--- config.mk ---
export PLATFORM = asap7
export DESIGN_NAME = stopwatch_ctrl
export DESIGN_NICKNAME = d
export VERILOG_FILES = /design/src/rtl/stopwatch_ctrl_pkg.sv /design/src/rtl/stopwatch_ctrl_debounce.sv /design/src/rtl/stopwatch_ctrl.sv
export SDC_FILE = /design/constraint.sdc
export NUM_CORES = 1
export LEC_CHECK = 0
export BUFFER_PORTS_ARGS = -buffer_cell BUFx2_ASAP7_75t_R
export CAP_MARGIN = 20
export CORE_MARGIN = 3
export CORE_UTILIZATION = 55
export CORNER = WC
export CTS_CLUSTER_DIAMETER = 5
export CTS_CLUSTER_SIZE = 30
export DETAILED_ROUTE_END_ITERATION = 8
export PLACE_DENSITY = 0.95
export RECOVER_POWER = 50
export SYNTH_ARGS = -nofsm -noshare
export SYNTH_HDL_FRONTEND = slang
export SYNTH_SLANG_ARGS = --single-unit
--- constraint.sdc ---
# times in ps, capacitances in fF
create_clock -name clk -period 670 [get_ports clk]
set_input_delay 134 -clock clk [delete_from_list [all_inputs] [get_ports clk]]
set_output_delay 134 -clock clk [all_outputs]
set_load 0.5 [all_outputs]
--- src/rtl/stopwatch_ctrl_pkg.sv ---
// stopwatch_ctrl_pkg
// Definitions shared by the stopwatch front end and the counter stage:
// FSM state encodings, time field widths and a packed time record.
// No ports.
package stopwatch_ctrl_pkg;

   localparam int HOURS_W   = 4;
   localparam int MINUTES_W = 6;
   localparam int SECONDS_W = 6;
   localparam int MS_W      = 10;

   localparam logic [1:0] ST_IDLE    = 2'd0;
   localparam logic [1:0] ST_RUNNING = 2'd1;
   localparam logic [1:0] ST_PAUSED  = 2'd2;
   localparam logic [1:0] ST_LAP     = 2'd3;

   typedef struct packed {
      logic [HOURS_W-1:0]   hours;
      logic [MINUTES_W-1:0] minutes;
      logic [SECONDS_W-1:0] seconds;
      logic [MS_W-1:0]      milliseconds;
   } time_t;

   // The counter runs in RUNNING and in LAP. In LAP only the display is frozen.
   function automatic logic is_counting(input logic [1:0] st);
      return (st == ST_RUNNING) || (st == ST_LAP);
   endfunction

endpackage

--- src/rtl/stopwatch_ctrl_debounce.sv ---
// button_debounce
// This module conditions one raw push-button. The raw input passes through a
// two-flop synchronizer. A change is accepted only after the synchronized
// value has differed from the accepted level for DEBOUNCE_CYCLES
// consecutive cycles.
// Ports:
//   clk        in   system tick clock
//   reset      in   synchronous, active-high
//   btn_raw    in   asynchronous raw button, 1 = pressed
//   btn_level  out  debounced level
//   btn_press  out  one-cycle pulse on a debounced 0->1 edge
module button_debounce
   import stopwatch_ctrl_pkg::*;
#(
   parameter int DEBOUNCE_CYCLES = 20
) (
   input  logic clk,
   input  logic reset,
   input  logic btn_raw,
   output logic btn_level,
   output logic btn_press
);

   localparam int CNT_W = $clog2(DEBOUNCE_CYCLES + 1);
   localparam logic [CNT_W-1:0] CNT_LAST = CNT_W'(DEBOUNCE_CYCLES - 1);

   logic             sync_1;
   logic             sync_2;
   logic             level_q;
   logic [CNT_W-1:0] cnt;

   always_ff @(posedge clk) begin
      if (reset) begin
         sync_1    <= 1'b0;
         sync_2    <= 1'b0;
         btn_level <= 1'b0;
         level_q   <= 1'b0;
         cnt       <= '0;
      end else begin
         sync_1  <= btn_raw;
         sync_2  <= sync_1;
         level_q <= btn_level;
         // The counter holds the number of consecutive disagreeing samples.
         // It clears when the limit is reached, so it never wraps.
         if (sync_2 == btn_level) begin
            cnt <= '0;
         end else if (cnt == CNT_LAST) begin
            btn_level <= sync_2;
            cnt       <= '0;
         end else begin
            cnt <= cnt + 1'b1;
         end
      end
   end

   assign btn_press = btn_level & ~level_q;

endmodule

--- src/rtl/stopwatch_ctrl.sv ---
// stopwatch_ctrl
// This is the front end for the stopwatch counter. It debounces the two
// buttons and runs the start/pause/lap/reset sequencing. It also produces
// the display values, which are either live or frozen on a lap.
// Build option: define STOPWATCH_LAP_EN to include the LAP state and the
// frozen display. Without it, a reset/lap press while running is ignored
// and lap_active is tied low.
// Ports:
//   clk, reset                 tick clock, synchronous active-high reset
//   btn_start_stop             raw start/stop button
//   btn_reset_lap              raw reset/lap button
//   hours_in .. milliseconds_in  time fields from the counter
//   start_signal               counter enable
//   counter_reset              counter clear; held during reset, then a
//                              one-cycle pulse when PAUSED goes to IDLE
//   *_disp                     registered display values
//   lap_active                 display frozen
//   state                      current FSM state
//
// state      | meaning
// IDLE    0  | counter cleared and stopped
// RUNNING 1  | counting, display live
// PAUSED  2  | stopped, display live
// LAP     3  | counting, display frozen at the lap capture
module stopwatch_ctrl
   import stopwatch_ctrl_pkg::*;
#(
   parameter int DEBOUNCE_CYCLES = 20
) (
   input  logic                 clk,
   input  logic                 reset,
   input  logic                 btn_start_stop,
   input  logic                 btn_reset_lap,
   input  logic [HOURS_W-1:0]   hours_in,
   input  logic [MINUTES_W-1:0] minutes_in,
   input  logic [SECONDS_W-1:0] seconds_in,
   input  logic [MS_W-1:0]      milliseconds_in,
   output logic                 start_signal,
   output logic                 counter_reset,
   output logic [HOURS_W-1:0]   hours_disp,
   output logic [MINUTES_W-1:0] minutes_disp,
   output logic [SECONDS_W-1:0] seconds_disp,
   output logic [MS_W-1:0]      milliseconds_disp,
   output logic                 lap_active,
   output logic [1:0]           state
);

   logic       ss_level;
   logic       ss_press;
   logic       rl_level;
   logic       rl_press;
   logic [1:0] state_nx;
   logic       clear_nx;
   logic       hold_disp;

   button_debounce #(.DEBOUNCE_CYCLES(DEBOUNCE_CYCLES)) u_deb_start_stop (
      .clk       (clk),
      .reset     (reset),
      .btn_raw   (btn_start_stop),
      .btn_level (ss_level),
      .btn_press (ss_press)
   );

   button_debounce #(.DEBOUNCE_CYCLES(DEBOUNCE_CYCLES)) u_deb_reset_lap (
      .clk       (clk),
      .reset     (reset),
      .btn_raw   (btn_reset_lap),
      .btn_level (rl_level),
      .btn_press (rl_press)
   );

   // Start/stop has priority. When both buttons are pressed in the same
   // cycle, the reset/lap press is dropped.
   always_comb begin
      state_nx = state;
      clear_nx = 1'b0;
      if (ss_press) begin
         case (state)
            ST_IDLE:    state_nx = ST_RUNNING;
            ST_RUNNING: state_nx = ST_PAUSED;
            ST_PAUSED:  state_nx = ST_RUNNING;
            ST_LAP:     state_nx = ST_PAUSED;
            default:    state_nx = ST_IDLE;
         endcase
      end else if (rl_press) begin
         case (state)
            ST_RUNNING: begin
`ifdef STOPWATCH_LAP_EN
               state_nx = ST_LAP;
`else
               state_nx = ST_RUNNING;
`endif
            end
            ST_LAP:     state_nx = ST_RUNNING;
            ST_PAUSED: begin
               state_nx = ST_IDLE;
               clear_nx = 1'b1;
            end
            default:    state_nx = state;
         endcase
      end
   end

`ifdef STOPWATCH_LAP_EN
   // The display registers also act as the lap capture. They load *_in on
   // the edge that enters LAP, and then hold while the FSM stays in LAP.
   assign hold_disp = (state == ST_LAP) && (state_nx == ST_LAP);

   always_ff @(posedge clk) begin
      if (reset) lap_active <= 1'b0;
      else       lap_active <= (state_nx == ST_LAP);
   end
`else
   assign hold_disp  = 1'b0;
   assign lap_active = 1'b0;
`endif

   always_ff @(posedge clk) begin
      if (reset) begin
         state             <= ST_IDLE;
         start_signal      <= 1'b0;
         counter_reset     <= 1'b1;
         hours_disp        <= '0;
         minutes_disp      <= '0;
         seconds_disp      <= '0;
         milliseconds_disp <= '0;
      end else begin
         state         <= state_nx;
         start_signal  <= is_counting(state_nx);
         counter_reset <= clear_nx;
         if (!hold_disp) begin
            hours_disp        <= hours_in;
            minutes_disp      <= minutes_in;
            seconds_disp      <= seconds_in;
            milliseconds_disp <= milliseconds_in;
         end
      end
   end

endmodule
# Word level (Yosys, flattened, before mapping)
# Cells that the tools add are included.
[classes] addsub=2 n_eq_ne=9 muxes=7 bitwise=6 n_reduce_logical=8
[ops] operator="$add A5 B1 Y5 const B" count=2
[ops] operator="$eq A5 B5 Y1 const B" count=2
[ops] operator="$pmux W2 S2" count=2
[ops] operator="$eq A2 B2 Y1 const B" count=3
[ops] operator="$reduce_or A3 Y1" count=2
[ops] operator="$eq A2 B1 Y1 const B" count=2
[ops] operator="$mux W2" count=2
[ops] operator="$not A1 Y1" count=4
[ops] operator="$reduce_and A2 Y1" count=2
[ops] operator="$reduce_or A2 Y1" count=2
[ops] operator="$mux W1" count=3
[ops] operator="$and A1 B1 Y1" count=2
[ops] operator="$eq A1 B1 Y1" count=2
[ops] operator="$logic_not A2 Y1" count=1
[ops] operator="$logic_or A1 B1 Y1" count=1
[word_totals] register_bits=48 input_bits=30 output_inout_bits=31 wordCells=49

# Logic depth before layout (Yosys ltp)
# Gate-level depths: netlist of the first run.
[logic_depth] ltp_word=7 mapped_depth=4 ltp_nobuf=4

# Modules after synthesis
# A second synthesis of the first run with hierarchy kept.
[unflattened] cells_unflattened=176 hier_area_um2=24.159
[modules_own_cells] module="stopwatch_ctrl" n_inst=1 cells_each=98 area_per_inst_um2=13.224 seq_area_each_um2=8.456
[modules_own_cells] module="button_debounce" n_inst=2 cells_each=39 area_per_inst_um2=5.468 seq_area_each_um2=2.624

# Worst setup path after synthesis of the first run
# No wires, ideal clock.
[synth_timing] path_kind="input-to-reg" from="input port reset" to="register hours_disp[0]" arrival_time_ps=262.2 path_slack_ps=379.7 cell_stages=4 n_path_buf=2 cell_sequence="INVx1 BUFx3 BUFx2 AND2x2"
[synth_lines] item="start, declared" line_no="stopwatch_ctrl.sv:31" source="input logic reset,"
[synth_lines] item="end signal, assigned" line_no="stopwatch_ctrl.sv:132" source="hours_disp <= hours_in;"
[synth_lines] item="end, declared" line_no="stopwatch_ctrl.sv:40" source="output logic [HOURS_W-1:0] hours_disp,"
# No word-level cell between the ends.

# Final worst setup path of the first run
[layout_timing] from="input port reset" to="register u_deb_reset_lap.cnt[2]"
[layout_between] elab_chain_cells=1
[layout_lines] item="$reduce_or A3 Y1 (no source line)"
[layout_lines] item="end signal, assigned" line_no="stopwatch_ctrl_debounce.sv:51" source="cnt <= cnt + 1'b1;"
[layout_lines] item="end, declared" line_no="stopwatch_ctrl_debounce.sv:30" source="logic [CNT_W-1:0] cnt;"
# Every way passes these cells.
# A chain may end at the register's enable or synchronous reset.

==> impl_metrics.yaml, run 1 <==
cts:
  cts-root-buf: "BUFx2"
  ctsHoldBuffers: 0
  clock_latency_ps: 79
  h-tree-depth: 2
  cts.sinks: 47
  ctsResizeCount: 0
  cts_inserted_buffers: 5
  path_clk_slew_ps: 55
  cts_setup_buffers: 0
  cts_tree: "done"
  cts_buffer_depth: 2
timing:
  min_period_over_period_pct: 60.75
  hold_violations: 0
  fin_crit_ps: 407.1
  relSlewSlack_pct: -12.11
  setup_tns_ps: 0
  worst_pin_slew_ps: 358.7
  setup-violations-final: 0
  rsz0062_at_grt: "false"
  max_freq_ghz: 2.457
  slew_violations: 40
  setup_ws_ps: 262.9
  finClkSkew_ps: 7.135
power:
  peakVddDrop_v: 0.001374
  p_leak_nw: 367.5
  total_power_w: 0.0001013
  power_density_nw_per_um2: 3419
die:
  core-area_um2: 40.58
  die_x_um: 12.61
  initial_utilization_pct: 59.22
  rows: 23
  die-area_um2: 159.0
  ioPinCount: 61
  die_y_um: 12.61
critical_path:
  endpoint_kind: "flip-flop"
  worstSetupStartpointType: "input port"
  path_class: "in -> reg"
  critPathMaxStageDelay_ps: 166
  crit_chain: "BUFx2 -> INVx1 -> AND2x2 -> AND4x2"
  critPathLaunch: "reset"
  ff2ff_path_depth: 4
  crit_slowest_cell: "INVx1"
  cp_max_fo: 39
  crit_arrival_ps: 464
  rr_startpoint: "u_deb_start_stop.btn_level$_SDFFE_PP0P_"
  cp.required_ps: 727
logic_synthesis:
  yosysTopAreaCellShare_pct: 57.04
  synthTopCellsByCount: "DFFHQNx1 (47), INVx1 (40), AND2x2 (33)"
  synth.area.top_cells: "DFFHQNx1 (57%), AND2x2 (12%), INVx1 (7.3%), XOR2x2 (4.0%), NOR2x1 (2.9%)"
  mappedNetlistNets: 205
  syn_inst: 175
  yosysMostFrequentCell: "DFFHQNx1"
  ys_seq_area_share_pct: 57.04
  syn-cell-area_um2: 24.03
  synth_warnings: 1
  ys.flop_type: "DFFHQNx1"
  synthArstFlopShare_pct: 0
  synth.distinct_cells: 24
  synth_seq_cells: 47
  synth_area_per_cell_um2: 0.1373
  yosys.area.top_type: "DFFHQNx1"
placed_design:
  dp_hpwl_um: 403.8
  portBuffers: 59
  gp_congestion: 0.4807
  pre_cts_slack_ps: 265.6
route:
  routed-wl-m4_um: 112
  drc_errors: 0
  wl_m3_um: 159
  viasPerCell: 5.204
  vias: 1457
  post_drt_wl_per_cell_um: 1.664
  wl_m2_um: 162
  initialDrtViolationCount: 12
  firstDrtPassIters: 3
  drt-total-wl_um: 466
  ant_nets: 0
global_route:
  gr-total-overflow: 0
  grt_max_degree: 40
  grt.total_usage_pct: 3.665
  grt_pass1_wl_um: 711
  grt_pass1_vias: 1430
layout:
  syn2layout_area_growth_pct: 23.36
  layout.nets: 265
  n_antenna_cell: 0
  final_util_pct: 73.05
  drive_gt1_share_pct: 50.43
min_path:
  min-delay-start: "reset"
  hold_path_depth: 2
  min_path_type: "in -> reg"
status:
  outcome: "complete, but fails checks"
  violations: "max-slew violations"
run:
  maxCapViolations: 0
## placed cells by master, fill, tap and decap left out
| master | synthesis | final |
|---|---|---|
| BUFx2 | 4 | 65 |
| DFFHQNx1 | 47 | 47 |
| INVx1 | 40 | 40 |
| AND2x2 | 33 | 33 |
| NOR2x1 | 8 | 8 |
| AND3x1 | 7 | 7 |
| XOR2x2 | 6 | 6 |
| OA21x2 | 5 | 5 |
| AND4x1 | 3 | 3 |
| AO21x2 | 2 | 2 |
| NAND2x1 | 2 | 2 |
| OR4x1 | 2 | 2 |
| AOI21x1 | 2 | 2 |
| OR3x1 | 2 | 2 |
| OR2x2 | 2 | 2 |
| INVx2 | 1 | 1 |
| AND2x4 | 1 | 1 |
| XNOR2x2 | 1 | 1 |
| OR5x1 | 1 | 1 |
| NAND2x2 | 1 | 1 |
| AOI211x1 | 1 | 1 |
| AND4x2 | 1 | 1 |
| TIELOx1 | 1 | 1 |
## worst paths after layout
check	end	slack, ps
hold reg to reg	u_deb_start_stop.sync_2$_SDFF_PP0_	72
setup / recovery	u_deb_reset_lap.cnt[2]$_SDFF_PP0_	263
setup reg to reg	counter_reset$_SDFF_PP1_	376
hold / removal	u_deb_start_stop.sync_2$_SDFF_PP0_	69
## cell type report
type | instances | area [µm²]
sequential | 47 | 13.71
fill | 200 | 10.94
multi-input combinational | 80 | 8.004
timing repair buffer | 59 | 4.301
inverter | 41 | 1.808
tap | 46 | 1.341
clock buffer | 6 | 0.4374
tie | 1 | 0.04374
## state kept, by name, indices dropped and copies added, names as in the netlist
name	flops
seconds_disp	6
u_deb_start_stop.cnt	5
start_signal	1
u_deb_start_stop.level_q	1
u_deb_reset_lap.sync_1	1
counter_reset	1
u_deb_start_stop.sync_1	1
hours_disp	4
u_deb_reset_lap.cnt	5
u_deb_start_stop.btn_level	1
u_deb_reset_lap.btn_level	1
minutes_disp	6
milliseconds_disp	10
u_deb_reset_lap.sync_2	1
u_deb_reset_lap.level_q	1
u_deb_start_stop.sync_2	1
state	1
## per-layer routing
| metal | track usage (%) | up-vias |
|---|---|---|
| M4 | 5.050 | 25 |
| M7 | 0 | - |
| M6 | 0 | 0 |
| M1 | - | 628 |
| M3 | 5.200 | 86 |
| M5 | 1.820 | 2 |
| M2 | 6.544 | 716 |
## cells by family after synthesis
| group | count (synthesis) | share of synthesized area [%] |
|---|---|---|
| simple gates | 63 | 23.97 |
| xor+xnor | 7 | 4.672 |
| other cells | 1 | 0.1820 |
| buf+inv | 47 | 9.466 |
| flops | 47 | 57.04 |
| compound gates | 10 | 4.672 |
## report_power, final
part / total, W / switching [W] / internal, W
sequential: 0.0000672 / 0.000000775 / 0.0000663
combinational: 0.00000946 / 0.00000330 / 0.00000593
clock: 0.0000247 / 0.0000175 / 0.00000714
## per-stage QoR
| stage | instances | area [µm²] | hold slack, ps |
|---|---|---|---|
| floorplan | 175 | 24.03 | 70.20 |
| global placement | 274 | 29.22 | 71.89 |
| detailed placement | 274 | 29.22 | 73.79 |
| CTS | 280 | 29.66 | 69.52 |
| global route | 280 | 29.64 | 63.90 |
| finish | 280 | 29.64 | 69.24 |
## worst max-delay path: cells and delay by family
kind / cells / cell delay [ps]
buffers and inverters: 2 / 201
AND/OR/NAND/NOR: 2 / 126
(Power assumes the default switching activity.)
==> run 2: changes to the inputs <==
CORE_UTILIZATION = 51   (was 55)
PLACE_DENSITY = 0.89   (was 0.95)
clock period = 420 ps   (was 670 ps; I/O delays follow)
==> run 2 against run 1 <==
  * The flow now finishes without violations
  * Final cell count grew 1.8%
  * Die area grew 4.1%
  * Critical path depth is 2 lower
  * Register-to-register slack lost 250 ps
  * Sequential power rose by 59%
  * Count of clock-buffer cells in the layout grew 2
  * Non-clock buffer count increased by 1
  * Combinational power is 55% higher
==> impl_metrics.yaml, run 2 (synthesis gave the netlist of run 1 again) <==
power:
  p_leak_nw: 373.6
  peakVddDrop_v: 0.001519
  p_sw_share_pct: 20.82
  clockPowerShare_pct: 29.3
  p_switching_w: 0.00003586
  pwr-share-seq_pct: 62.2
  power_density_nw_per_um2: 5733
  intPower_w: 0.0001360
  p_comb_share_pct: 8.5
route:
  viasPerCell: 4.811
  initialDrtViolationCount: 73
  firstDrtPassIters: 3
  ant_nets: 0
  post_drt_wl_per_cell_um: 1.589
  vias: 1371
  drt-total-wl_um: 453
  drc_errors: 0
global_route:
  grt.total_usage_pct: 3.411
  gr-total-overflow: 0
  grt_pass1_wl_um: 685
  grt_max_degree: 23
  grt_pass1_vias: 1379
critical_path:
  path_class: "reg -> out"
  cp.required_ps: 336
  cp_max_fo: 4
  worstSetupStartpointType: "flip-flop"
  endpoint_kind: "output pin"
  crit_slowest_cell: "DFFHQNx1"
  crit_arrival_ps: 247
  crit_family: "flip-flops"
  crit_chain: "INVx1 -> BUFx2"
  critPathMaxStageDelay_ps: 96
  worst-path-buf-inv: 2
timing:
  finClkSkew_ps: 7.891
  worst_pin_slew_ps: 189.6
  relSlewSlack_pct: 40.76
  holdWs_ps: 15.49
  min_period_over_period_pct: 78.70
  rsz0062_at_grt: "false"
  setup_tns_ps: 0
  fin_crit_ps: 330.6
  hold_violations: 0
  slew_violations: 0
  setup-violations-final: 0
  max_freq_ghz: 3.025
run:
  maxCapViolations: 0
cts:
  cts_buffer_depth: 2
  h-tree-depth: 2
  cts_setup_buffers: 0
  path_clk_slew_ps: 60
  cts_tree: "done"
  cts.sinks: 47
  cts_inserted_buffers: 5
  clock_latency_ps: 81
  ctsResizeCount: 0
  cts-root-buf: "BUFx2"
  ctsHoldBuffers: 0
layout:
  drive_gt1_share_pct: 51.05
  finalNonFillerCells: 285
  n_antenna_cell: 0
  layout.nets: 266
  layout_common_cells: "BUFx2 (67), DFFHQNx1 (47), INVx1 (40)"
  mostFrequentLayoutCell: "BUFx2"
  regMostFlops: "milliseconds_disp"
  syn2layout_area_growth_pct: 25.06
  largest_reg_flops: 10
  top_regs: "milliseconds_disp x10, minutes_disp x6, seconds_disp x6"
  final_util_pct: 68.15
die:
  die_y_um: 12.86
  rows: 24
  die_x_um: 12.86
  initial_utilization_pct: 54.50
  ioPinCount: 61
  core-area_um2: 44.09
  die-area_um2: 165.5
placed_design:
  placed_cells: 277
  dp_hpwl_um: 399.3
  gp_congestion: 0.4824
  portBuffers: 59
min_path:
  min_path_type: "in -> reg"
status:
  outcome: "finished clean"
-- run 2: routing by layer --
layer / part of all wire (%) / up-vias / track usage (%) / routed length (µm)
M7: 0 / - / 0 / 0
M6: 0 / 0 / 0 / 0
M5: 5.7 / 0 / 1.344 / 26
M4: 26 / 19 / 5.143 / 120
M3: 33 / 86 / 4.904 / 151
M2: 34 / 634 / 5.914 / 154
M1: - / 632 / - / -
-- run 2: worst paths after layout --
| path | slack [ps] | start | cells after the start | end |
|---|---|---|---|---|
| max | 89 | start_signal$_SDFF_PP0_ | 2 | state[0] |
| min | 15 | reset | 2 | u_deb_reset_lap.sync_2$_SDFF_PP0_ |
| min reg2reg | 71 | u_deb_start_stop.sync_1$_SDFF_PP0_ | 1 | u_deb_start_stop.sync_2$_SDFF_PP0_ |
| max reg2reg | 129 | u_deb_start_stop.cnt[0]$_SDFF_PP0_ | 4 | u_deb_start_stop.btn_level$_SDFFE_PP0P_ |
-- run 2: area by class of cell --
class                   count  area [µm²]
tie cells                   1     0.04374
multi-input cells          80       8.004
clock buffers               8      0.7144
repair buffers             60       4.374
inverters                  41       1.808
well taps                  48       1.400
fillers                   246       14.04
flip-flops and latches     47       13.71
-- run 2: power by group through the flow --
stage	Combinational, W	Sequential (W)	Clock (W)
3_5_place_dp	0.0000151	0.000111	0
5_1_grt	0.0000159	0.000107	0.0000547
2_1_floorplan	0.00000741	0.000111	0
3_3_place_gp	0.0000149	0.000111	0
6_report	0.0000147	0.000107	0.0000504
4_1_cts	0.0000151	0.000107	0.0000511
-- run 2: worst reg2reg max path, delay by kind of cell, from the launching register on --
family,cells,stage delay (ps)
AO/OA/AOI/OAI,1,26
AND/OR/NAND/NOR,3,132
flip-flops,1,115
-- run 2: per-stage QoR --
stage           power, W  cell area, µm²  setup WS, ps
2_1_floorplan  0.0001187           24.03         148.6
5_1_grt        0.0001781           30.05         70.16
4_1_cts        0.0001735           30.08         85.66
6_report       0.0001723           30.05         89.44
3_3_place_gp   0.0001263           29.36         97.33
3_5_place_dp   0.0001266           29.36         93.12
